`config.mk`:
```
export PLATFORM = asap7
export DESIGN_NAME = imu_burst_reader
export DESIGN_NICKNAME = d
export VERILOG_FILES = /design/src/rtl/imu_pkg.sv /design/src/rtl/spi_byte_shifter.sv /design/src/rtl/imu_burst_reader.sv
export SDC_FILE = /design/constraint.sdc
export NUM_CORES = 1
export LEC_CHECK = 0
export BUFFER_PORTS_ARGS = -buffer_cell BUFx2_ASAP7_75t_R
export CORE_MARGIN = 1
export CORE_UTILIZATION = 35
export CORNER = BC
export DETAILED_ROUTE_END_ITERATION = 6
export HOLD_SLACK_MARGIN = 6.0
export PLACE_DENSITY = 0.51
export SYNTH_ARGS = -nofsm -noshare
export SYNTH_HDL_FRONTEND = slang
export SYNTH_SLANG_ARGS = --single-unit
```
`constraint.sdc`:
```
# times in ps, capacitances in fF
create_clock -name clk -period 265 [get_ports clk]
set_input_delay 13.25 -clock clk [delete_from_list [all_inputs] [get_ports clk]]
set_output_delay 13.25 -clock clk [all_outputs]
set_load 1 [all_outputs]
```
`src/rtl/imu_pkg.sv`:
```
// imu_pkg: shared constants and types for the IMU burst reader.
//   - MPU-6000 register-map constants (burst start address, read bit, burst length)
//   - byte offsets of the three words the angle filter uses
//   - FSM state encoding, raw capture struct, output width and truncation helper
package imu_pkg;

  localparam logic [7:0] START_ADDR_DEF = 8'h3B;  // ACCEL_XOUT_H
  localparam logic [7:0] READ_BIT       = 8'h80;
  localparam int         BURST_LEN      = 14;

  // Big-endian word positions inside the burst
  localparam int OFS_AX = 0;
  localparam int OFS_AZ = 4;
  localparam int OFS_GY = 10;

  localparam int OUT_W    = 10;
  localparam int TRUNC_SH = 6;

  typedef enum logic [2:0] {
    IDLE, SETUP, CMD, READ, HOLD, LATCH, STROBE
  } state_t;

  typedef struct packed {
    logic [15:0] ax;
    logic [15:0] az;
    logic [15:0] gy;
  } raw_set_t;

  // Arithmetic shift then keep the low OUT_W bits: plain truncation, no rounding.
  function automatic logic signed [OUT_W-1:0] trunc_word(input logic [15:0] w);
    return OUT_W'($signed(w) >>> TRUNC_SH);
  endfunction

endpackage

```
`src/rtl/spi_byte_shifter.sv`:
```
// spi_byte_shifter: SPI mode-3 single-byte engine.
//   clk, rst_n : clock, async active-low reset
//   start      : begin a byte (may coincide with done for gap-free bursts)
//   tx         : byte to send MSB first
//   miso       : serial input, sampled on sclk rise
//   sclk, mosi : serial clock (idles high) and output (changes on sclk fall)
//   rx         : received byte, complete when done is high
//   done       : high in the last clk cycle of the byte's final sclk high half
// A byte lasts exactly 16*CLK_DIV clk cycles: 8 x (low half, high half).
module spi_byte_shifter #(
  parameter int CLK_DIV = 4
) (
  input  logic       clk,
  input  logic       rst_n,
  input  logic       start,
  input  logic [7:0] tx,
  input  logic       miso,
  output logic       sclk,
  output logic       mosi,
  output logic [7:0] rx,
  output logic       done
);

  localparam int DW = (CLK_DIV > 2) ? $clog2(CLK_DIV) : 1;
  localparam logic [DW-1:0] DIV_LAST = DW'(CLK_DIV - 1);

  logic          active;
  logic [DW-1:0] div_cnt;
  logic [2:0]    bit_cnt;
  logic [7:0]    txsh;
  logic          half_end;

  assign half_end = (div_cnt == DIV_LAST);
  assign done     = active & sclk & half_end & (bit_cnt == 3'd7);

  always_ff @(posedge clk or negedge rst_n) begin
    if (!rst_n) begin
      active  <= 1'b0;
      div_cnt <= '0;
      bit_cnt <= '0;
      txsh    <= '0;
      rx      <= '0;
      sclk    <= 1'b1;
      mosi    <= 1'b1;
    end else if (start) begin
      // Starting a byte is itself the first falling edge.
      active  <= 1'b1;
      div_cnt <= '0;
      bit_cnt <= '0;
      sclk    <= 1'b0;
      mosi    <= tx[7];
      txsh    <= {tx[6:0], 1'b0};
    end else if (active) begin
      if (half_end) begin
        div_cnt <= '0;
        if (!sclk) begin
          sclk <= 1'b1;
          rx   <= {rx[6:0], miso};
        end else if (bit_cnt == 3'd7) begin
          active <= 1'b0;  // sclk parks high
        end else begin
          sclk    <= 1'b0;
          mosi    <= txsh[7];
          txsh    <= {txsh[6:0], 1'b0};
          bit_cnt <= bit_cnt + 3'd1;
        end
      end else begin
        div_cnt <= div_cnt + DW'(1);
      end
    end
  end

endmodule

```
`src/rtl/imu_burst_reader.sv`:
```
// imu_burst_reader: periodic burst read of the MPU-6000 over SPI mode 3.
// Reduces accel X / accel Z / gyro Y to 10-bit signed and publishes them
// with a one-cycle data_ready strobe, data stable one cycle before it rises.
//   clk, reset_n          : clock, async active-low reset
//   enable                : permits new transactions (a running one completes)
//   spi_miso              : IMU data in
//   spi_cs_n/sclk/mosi    : SPI master outputs
//   accel1, accel2, gyro  : reduced accel X, accel Z, gyro Y
//   data_ready            : new sample set strobe
//   busy                  : cs_n fall through publish
// Frame: SETUP (CLK_DIV) + 15 bytes (16*CLK_DIV each) + HOLD (CLK_DIV).
module imu_burst_reader
  import imu_pkg::*;
#(
  parameter int          CLK_DIV       = 4,
  parameter int          SAMPLE_PERIOD = 50000,
  parameter logic [7:0]  START_ADDR    = START_ADDR_DEF
) (
  input  logic                    clk,
  input  logic                    reset_n,
  input  logic                    enable,
  input  logic                    spi_miso,
  output logic                    spi_cs_n,
  output logic                    spi_sclk,
  output logic                    spi_mosi,
  output logic signed [OUT_W-1:0] accel1,
  output logic signed [OUT_W-1:0] accel2,
  output logic signed [OUT_W-1:0] gyro,
  output logic                    data_ready,
  output logic                    busy
);

  localparam int TW = (SAMPLE_PERIOD > 2) ? $clog2(SAMPLE_PERIOD) : 1;
  localparam int DW = (CLK_DIV > 2) ? $clog2(CLK_DIV) : 1;
  localparam logic [TW-1:0] TMR_LAST  = TW'(SAMPLE_PERIOD - 1);
  localparam logic [DW-1:0] DIV_LAST  = DW'(CLK_DIV - 1);
  localparam logic [3:0]    BYTE_LAST = 4'(BURST_LEN - 1);
  localparam logic [7:0]    CMD_BYTE  = READ_BIT | {1'b0, START_ADDR[6:0]};

  state_t        state;
  logic [TW-1:0] timer;
  logic          tick;
  logic [DW-1:0] cnt;
  logic [3:0]    byte_cnt;
  raw_set_t      raw;

  logic          sh_start;
  logic [7:0]    sh_tx;
  logic [7:0]    sh_rx;
  logic          sh_done;

  // Free-running sample timer; runs regardless of FSM state so the period is exact.
  assign tick = (timer == TMR_LAST);

  always_ff @(posedge clk or negedge reset_n) begin
    if (!reset_n) timer <= '0;
    else          timer <= tick ? '0 : timer + TW'(1);
  end

  // Byte starts are issued in the same cycle as the previous done so bytes
  // abut with no idle clk between them. MOSI idles at 1 during READ via 0xFF.
  always_comb begin
    sh_start = 1'b0;
    sh_tx    = 8'hFF;
    case (state)
      SETUP: if (cnt == DIV_LAST) begin
        sh_start = 1'b1;
        sh_tx    = CMD_BYTE;
      end
      CMD:     sh_start = sh_done;
      READ:    sh_start = sh_done && (byte_cnt != BYTE_LAST);
      default: ;
    endcase
  end

  spi_byte_shifter #(.CLK_DIV(CLK_DIV)) u_shift (
    .clk   (clk),
    .rst_n (reset_n),
    .start (sh_start),
    .tx    (sh_tx),
    .miso  (spi_miso),
    .sclk  (spi_sclk),
    .mosi  (spi_mosi),
    .rx    (sh_rx),
    .done  (sh_done)
  );

  always_ff @(posedge clk or negedge reset_n) begin
    if (!reset_n) begin
      state      <= IDLE;
      spi_cs_n   <= 1'b1;
      busy       <= 1'b0;
      data_ready <= 1'b0;
      cnt        <= '0;
      byte_cnt   <= '0;
      raw        <= '0;
      accel1     <= '0;
      accel2     <= '0;
      gyro       <= '0;
    end else begin
      data_ready <= 1'b0;
      case (state)
        IDLE: begin
          // Ticks outside IDLE are simply lost.
          busy <= 1'b0;
          if (tick && enable) begin
            state    <= SETUP;
            spi_cs_n <= 1'b0;
            busy     <= 1'b1;
            cnt      <= '0;
          end
        end
        SETUP: begin
          if (cnt == DIV_LAST) state <= CMD;
          else                 cnt   <= cnt + DW'(1);
        end
        CMD: begin
          if (sh_done) begin
            state    <= READ;
            byte_cnt <= '0;
          end
        end
        READ: begin
          if (sh_done) begin
            case (byte_cnt)
              4'(OFS_AX):     raw.ax[15:8] <= sh_rx;
              4'(OFS_AX + 1): raw.ax[7:0]  <= sh_rx;
              4'(OFS_AZ):     raw.az[15:8] <= sh_rx;
              4'(OFS_AZ + 1): raw.az[7:0]  <= sh_rx;
              4'(OFS_GY):     raw.gy[15:8] <= sh_rx;
              4'(OFS_GY + 1): raw.gy[7:0]  <= sh_rx;
              default: ;
            endcase
            if (byte_cnt == BYTE_LAST) begin
              state <= HOLD;
              cnt   <= '0;
            end else begin
              byte_cnt <= byte_cnt + 4'd1;
            end
          end
        end
        HOLD: begin
          if (cnt == DIV_LAST) begin
            spi_cs_n <= 1'b1;
            state    <= LATCH;
          end else begin
            cnt <= cnt + DW'(1);
          end
        end
        LATCH: begin
          accel1 <= trunc_word(raw.ax);
          accel2 <= trunc_word(raw.az);
          gyro   <= trunc_word(raw.gy);
          state  <= STROBE;
        end
        STROBE: begin
          // Strobe rises one edge after the outputs settle.
          data_ready <= 1'b1;
          state      <= IDLE;
        end
        default: state <= IDLE;
      endcase
    end
  end

endmodule

```
Yosys cells after proc, flatten, opt, wreduce, memory -nomap -nowiden
Cells that the tools add are included.
Widths: inputs -> output; s select.
{"block": "totals", "ff_bits": 130, "latchBits": 0, "ramBits": 0, "rom_bits": 0, "out_inout_bits": 35, "word_cells": 137, "n_memories": 0}
{"block": "op_classes", "n_addsub": 5, "mul": 0, "n_div": 0, "order_cmp": 0, "eq_ne": 26, "shifts": 0, "muxes": 54, "n_bitwise": 5, "reduce_logical": 24}
{"operator": "$mux 8", "n": 5}
{"operator": "$mux 3", "n": 11}
{"operator": "$reduce_and 3->1", "n": 7}
{"operator": "$mux 1", "n": 20}
{"operator": "$ne 2x2->1 const B", "n": 9}
{"operator": "$pmux 3 s6", "n": 1}
{"operator": "$add 16x1->16 const B", "n": 1}
{"operator": "$eq 16x16->1 const B", "n": 1}
{"operator": "$mux 16", "n": 1}
{"operator": "$mux 2", "n": 7}
{"operator": "$mux 7", "n": 2}
{"operator": "$eq 3x3->1 const B", "n": 4}
{"operator": "$eq 4x4->1 const B", "n": 3}
{"operator": "$mux 4", "n": 3}
{"operator": "$reduce_and 4->1", "n": 3}
{"operator": "$reduce_bool 2->1", "n": 5}
{"operator": "$eq 4x3->1 const B", "n": 2}
{"operator": "$pmux 4 s2", "n": 1}
{"operator": "$eq 3x2->1 const B", "n": 2}
{"operator": "$pmux 2 s3", "n": 1}
{"operator": "$reduce_and 6->1", "n": 1}
{"operator": "$reduce_and 5->1", "n": 1}
{"operator": "$add 2x1->2 const B", "n": 2}
{"operator": "$add 4x1->4 const B", "n": 1}
{"operator": "other kinds (15)", "n": 20}

Depth between registers and ports, before layout
{"block": "logic_depth", "depth_word": 7, "depth_mapped": 7, "mapped_depth_nobuf": 5}

By module
From an unflattened synthesis, not the netlist that was laid out.
{"block": "unflattened", "cells_unflattened": 499, "hier_area_um2": 77.026}
{"module": "imu_burst_reader", "n_inst": 1, "cells_each": 384, "area_each_um2": 59.282, "seq_area_each_um2": 33.359}
{"module": "spi_byte_shifter", "n_inst": 1, "cells_each": 115, "area_each_um2": 17.744, "seq_area_each_um2": 8.719}

Worst setup path before layout
Ideal clock, no wire load.
{"block": "synth_timing", "path_kind": "register to register", "from": "register timer[0]", "to": "register timer[15]", "setup_time_ps": 14.5, "arrival_ps": 213.5, "required_ps": 250.5, "setup_slack_ps": 36.9, "path_stages_with_launch": 6, "path_buffers": 0, "cell_sequence": "DFFASRHQNx1 > OR5x1 > OR5x1 > OR3x1 > XOR2x2 > AND2x4"}
{"block": "synth_between", "elab_chain_len": 2, "elab_cells_between_ends": 3}
{"item": "start: declaration", "line": "imu_burst_reader.sv:41", "source": "logic [TW-1:0] timer;"}
{"item": "start signal: assignment", "line": "imu_burst_reader.sv:57", "source": "else timer <= tick ? '0 : timer + TW'(1);"}
{"item": "$add 16x1->16 / $eq 16x16->1 (equally long branches)", "line": "imu_burst_reader.sv:57, imu_burst_reader.sv:53"}
{"item": "$mux 16 (*)", "line": "imu_burst_reader.sv:57"}
Mark *: on every way between the ends. The rest lies on a longest branch, timed or not.
A chain may end at the register's enable or synchronous reset.

Final worst setup path
{"block": "layout_timing", "from": "register u_shift.bit_cnt[1]", "to": "register u_shift.rx[0]"}
{"block": "layout_between", "elab_chain_len": 6}
{"item": "start: declaration", "line": "spi_byte_shifter.sv:29", "source": "logic [2:0] bit_cnt;"}
{"item": "start signal: assignment", "line": "spi_byte_shifter.sv:65", "source": "bit_cnt <= bit_cnt + 3'd1;"}
{"item": "$eq 3x3->1 (*)", "line": "spi_byte_shifter.sv:34", "source": "assign done = active & sclk & half_end & (bit_cnt == 3'd7);"}
{"item": "$and 1x1->1 (*)", "line": "spi_byte_shifter.sv:34"}
{"item": "$logic_and 1x1->1", "line": "imu_burst_reader.sv:71", "source": "READ: sh_start = sh_done && (byte_cnt != BYTE_LAST);"}
{"item": "$pmux 1 s3 (*)", "line": "imu_burst_reader.sv:65", "source": "case (state)"}
{"item": "$not 1->1 (no line) (*)"}
{"item": "$reduce_and 4->1 (no line) (*)"}
{"item": "end signal: assignment", "line": "spi_byte_shifter.sv:58", "source": "rx <= {rx[6:0], miso};"}
{"item": "end: declaration", "line": "spi_byte_shifter.sv:20", "source": "output logic [7:0] rx,"}
Marked as above.

==> impl_metrics.toml <==
[status]
outcome = "finished clean"

[worst_hold_path]
hold_end = "cnt[1]$_DFFE_PN0P_"
worstHoldPathType = "in -> reg"
worstHoldPathCells = 6
hold_start = "enable"

[power]
power_density_nw_per_um2 = 8810
vdd_ir_drop_max_v = 0.00338
p_leak_nw = 45.2
fin_total_pwr_w = 0.000787

[layout]
fin_nets = 638
multi_input_area_um2 = 29.7
syn2layout_area_growth_pct = 17.2
diodes = 0
drive_gt1_share_pct = 30.0
regArea_um2 = 42.1
fill_cells = 1062

[die]
core_area_um2 = 214
die_w_um = 16.8
chipHeight_um = 16.8
initial_core_util_pct = 35.6
pin_count = 39
rows = 54
die_area_um2 = 281

[timing]
worst_pin_slew_ps = 80.3
setup_viol = 0
slew_headroom_pct = 74.9
fin_skew_ps = 4.47
fmax_mhz = 4120
period_needed_ps = 243
fin_crit_sh_pct = 91.5
rsz0062_at_grt = "no"
fin_tns_setup_ps = 0
slew_viol_final = 0
whs_ps = 9.35
fin_ws_ps = 22.5
finalHoldViolCount = 0

[synthesis]
yosysMostFrequentCell = "DFFASRHQNx1"
syn_area_per_cell_um2 = 0.160
yosys-top-cells-count = "111 x DFFASRHQNx1, 51 x INVx1, 45 x AND2x2"
ys_seq_elements = 111
seq_area_frac_synth_pct = 55.2
synthTopCellsByArea = "DFFASRHQNx1 55%, AOI21x1 5.5%, OA21x2 5.5%"
netlist_area_um2 = 76.2
synthCells = 476
synth_cell_types = 33
synth_top_cell_by_area = "DFFASRHQNx1"
synthFlopType = "DFFASRHQNx1"
ys.warnings.count = 1
synth_top_area_share_pct = 55.2
async_flop_share_pct = 100

[job]
max_cap_viol_count = 0

[detailed_routing]
wirelength_um = 1370
drc_errors = 0
ant_nets = 0
drt_iter0_drc = 136
vias = 4705
via_per_inst = 6.30
dr.pass1.iters = 4
drt-wirelength-per-cell_um = 1.84

[cts]
h-tree-depth = 3
clk_pin_slew_ps = 26
clk_latency_ps = 52
cts_buffers = 9
cts_tree = "built"
cts-root-buf = "BUFx4"
max-clock-path-buffers = 2
clock-sinks = 111
post-cts-setup-buffers = 0

[setup_path]
crit_fanout = 8
worstSetupPathType = "reg -> reg"
cp.required_ps = 304
worstPathCellList = "OR4x1 -> OR4x1 -> OA21x2 -> NAND2x2 -> OA21x2 -> BUFx2"
critPathBufInv = 1
rr_endpoint = "u_shift.rx[0]$_DFFE_PN0P_"
slowest_delay_ps = 57
crit_family = "simple AND/OR/NAND/NOR gates"
reg2regPathDepth = 6
worstPathArrival_ps = 282
start_kind = "flip-flop"
rrSetupSlack_ps = 22
crit_path_top_delay_cell = "DFFASRHQNx1"
endpoint_kind = "flip-flop"
rr_startpoint = "u_shift.bit_cnt[1]$_DFFE_PN0P_"

[global_route]
grt_max_degree = 35
grt_pass1_vias = 4558
grt_pass1_wl_um = 2250
grt-ovfl-total = 0
grtUsageTotal_pct = 6.15

[placement]
globalplace.congestion = 0.530
preCtsSetupSlack_ps = 32.7
dp_hpwl_um = 994
io_buffer_count = 38
-- metrics by stage --
step / std cells / area (um^2) / utilization, %
final: 747 / 89.3 / 41.7
after global routing: 747 / 89.3 / 41.7
after CTS: 747 / 89.3 / 41.7
after detailed placement: 722 / 86.4 / 40.3
after global placement: 722 / 86.4 / 40.3
after floorplan: 586 / 81.0 / -
-- state kept, by name (all words and copies together), names as in the netlist --
name,cells
timer,16
u_shift.sclk,1
u_shift.txsh,7
raw,30
gyro,10
u_shift.rx,8
data_ready,1
accel2,10
u_shift.bit_cnt,3
busy,1
byte_cnt,4
accel1,10
u_shift.mosi,1
spi_cs_n,1
u_shift.div_cnt,2
cnt,2
state,3
u_shift.active,1
-- per-layer routing --
layer | wire [um] | track usage [%]
M2 | 540 | 13.1
M3 | 743 | 13.5
M4 | 56 | 1.70
M5 | 31 | 1.58
M6 | 0 | 0
M7 | 0 | 0
-- where the power goes --
group	internal (W)	leakage, nW	switching [W]
combinational	0.00000658	32.1	0.0000300
clock	0.000142	1.50	0.000230
sequential	0.000374	11.6	0.00000408
total	0.000523	45.2	0.000264
-- worst max path at each step --
| stage | start | endpoint | slack, ps | cells past startpoint |
|---|---|---|---|---|
| 6_report | u_shift.bit_cnt[1]$_DFFE_PN0P_ | u_shift.rx[0]$_DFFE_PN0P_ | 22 | 6 |
| 5_1_grt | u_shift.bit_cnt[1]$_DFFE_PN0P_ | u_shift.rx[0]$_DFFE_PN0P_ | 17 | 6 |
| 4_1_cts | u_shift.bit_cnt[1]$_DFFE_PN0P_ | u_shift.rx[0]$_DFFE_PN0P_ | 24 | 6 |
| 3_5_place_dp | timer[1]$_DFF_PN0_ | timer[15]$_DFF_PN0_ | 33 | 5 |
| 3_3_place_gp | timer[1]$_DFF_PN0_ | timer[15]$_DFF_PN0_ | 34 | 5 |
| 2_1_floorplan | timer[0]$_DFF_PN0_ | timer[15]$_DFF_PN0_ | 37 | 5 |
-- cell usage in the layout, fill, tap and decap left out, types with 2 or more instances in the layout --
cell type	n
OR3x1	12
BUFx4	9
XNOR2x2	3
BUFx3	15
DFFASRHQNx1	111
AND2x4	2
OR2x2	8
AO22x1	2
AND3x1	13
AOI22x1	7
OA21x2	41
OAI21x1	10
AND2x2	45
NAND2x1	40
INVx5	2
NOR3x1	2
INVx1	51
NOR2x1	8
OA211x2	2
AOI221x1	2
XOR2x2	7
OR4x1	10
AOI21x1	36
TIEHIx1	111
OR5x1	10
BUFx2	47
AND5x1	5
BUFx6f	2
AO21x1	12
AND4x1	3
-- area by class of cell --
| class | instances | share of cell area, % |
|---|---|---|
| Clock buffer | 11 | 1.49 |
| Clock inverter | 5 | 1.08 |
| Inverter | 51 | 2.50 |
| Multi-Input combinational cell | 286 | 33.2 |
| Sequential cell | 111 | 47.1 |
| Tap cell | 108 | 3.53 |
| Tie cell | 111 | 5.43 |
| Timing Repair Buffer | 64 | 5.63 |
-- tightest hold or removal path, delay by kind of cell --
family | cells | cell delay [ps]
buffers and inverters | 4 | 40
AO/OA/AOI/OAI | 2 | 21
-- cell families after synthesis --
logic type               Yosys count  share of synthesized area (%)
other                              1                         0.0574
adder cells (fa/ha/maj)            1                          0.172
AO/OA/AOI/OAI                    115                           17.1
AND/OR/NAND/NOR                  160                           19.6
flip-flops                       111                           55.2
XOR/XNOR                          10                           2.10
buffers and inverters             78                           5.78
-- repair_timing --
action                    CTS  global route
hold endpoints to repair   26             0
gates resized for setup     0             0
hold buffers                9             0
No activity file was read; power rests on OpenSTA's default activity.
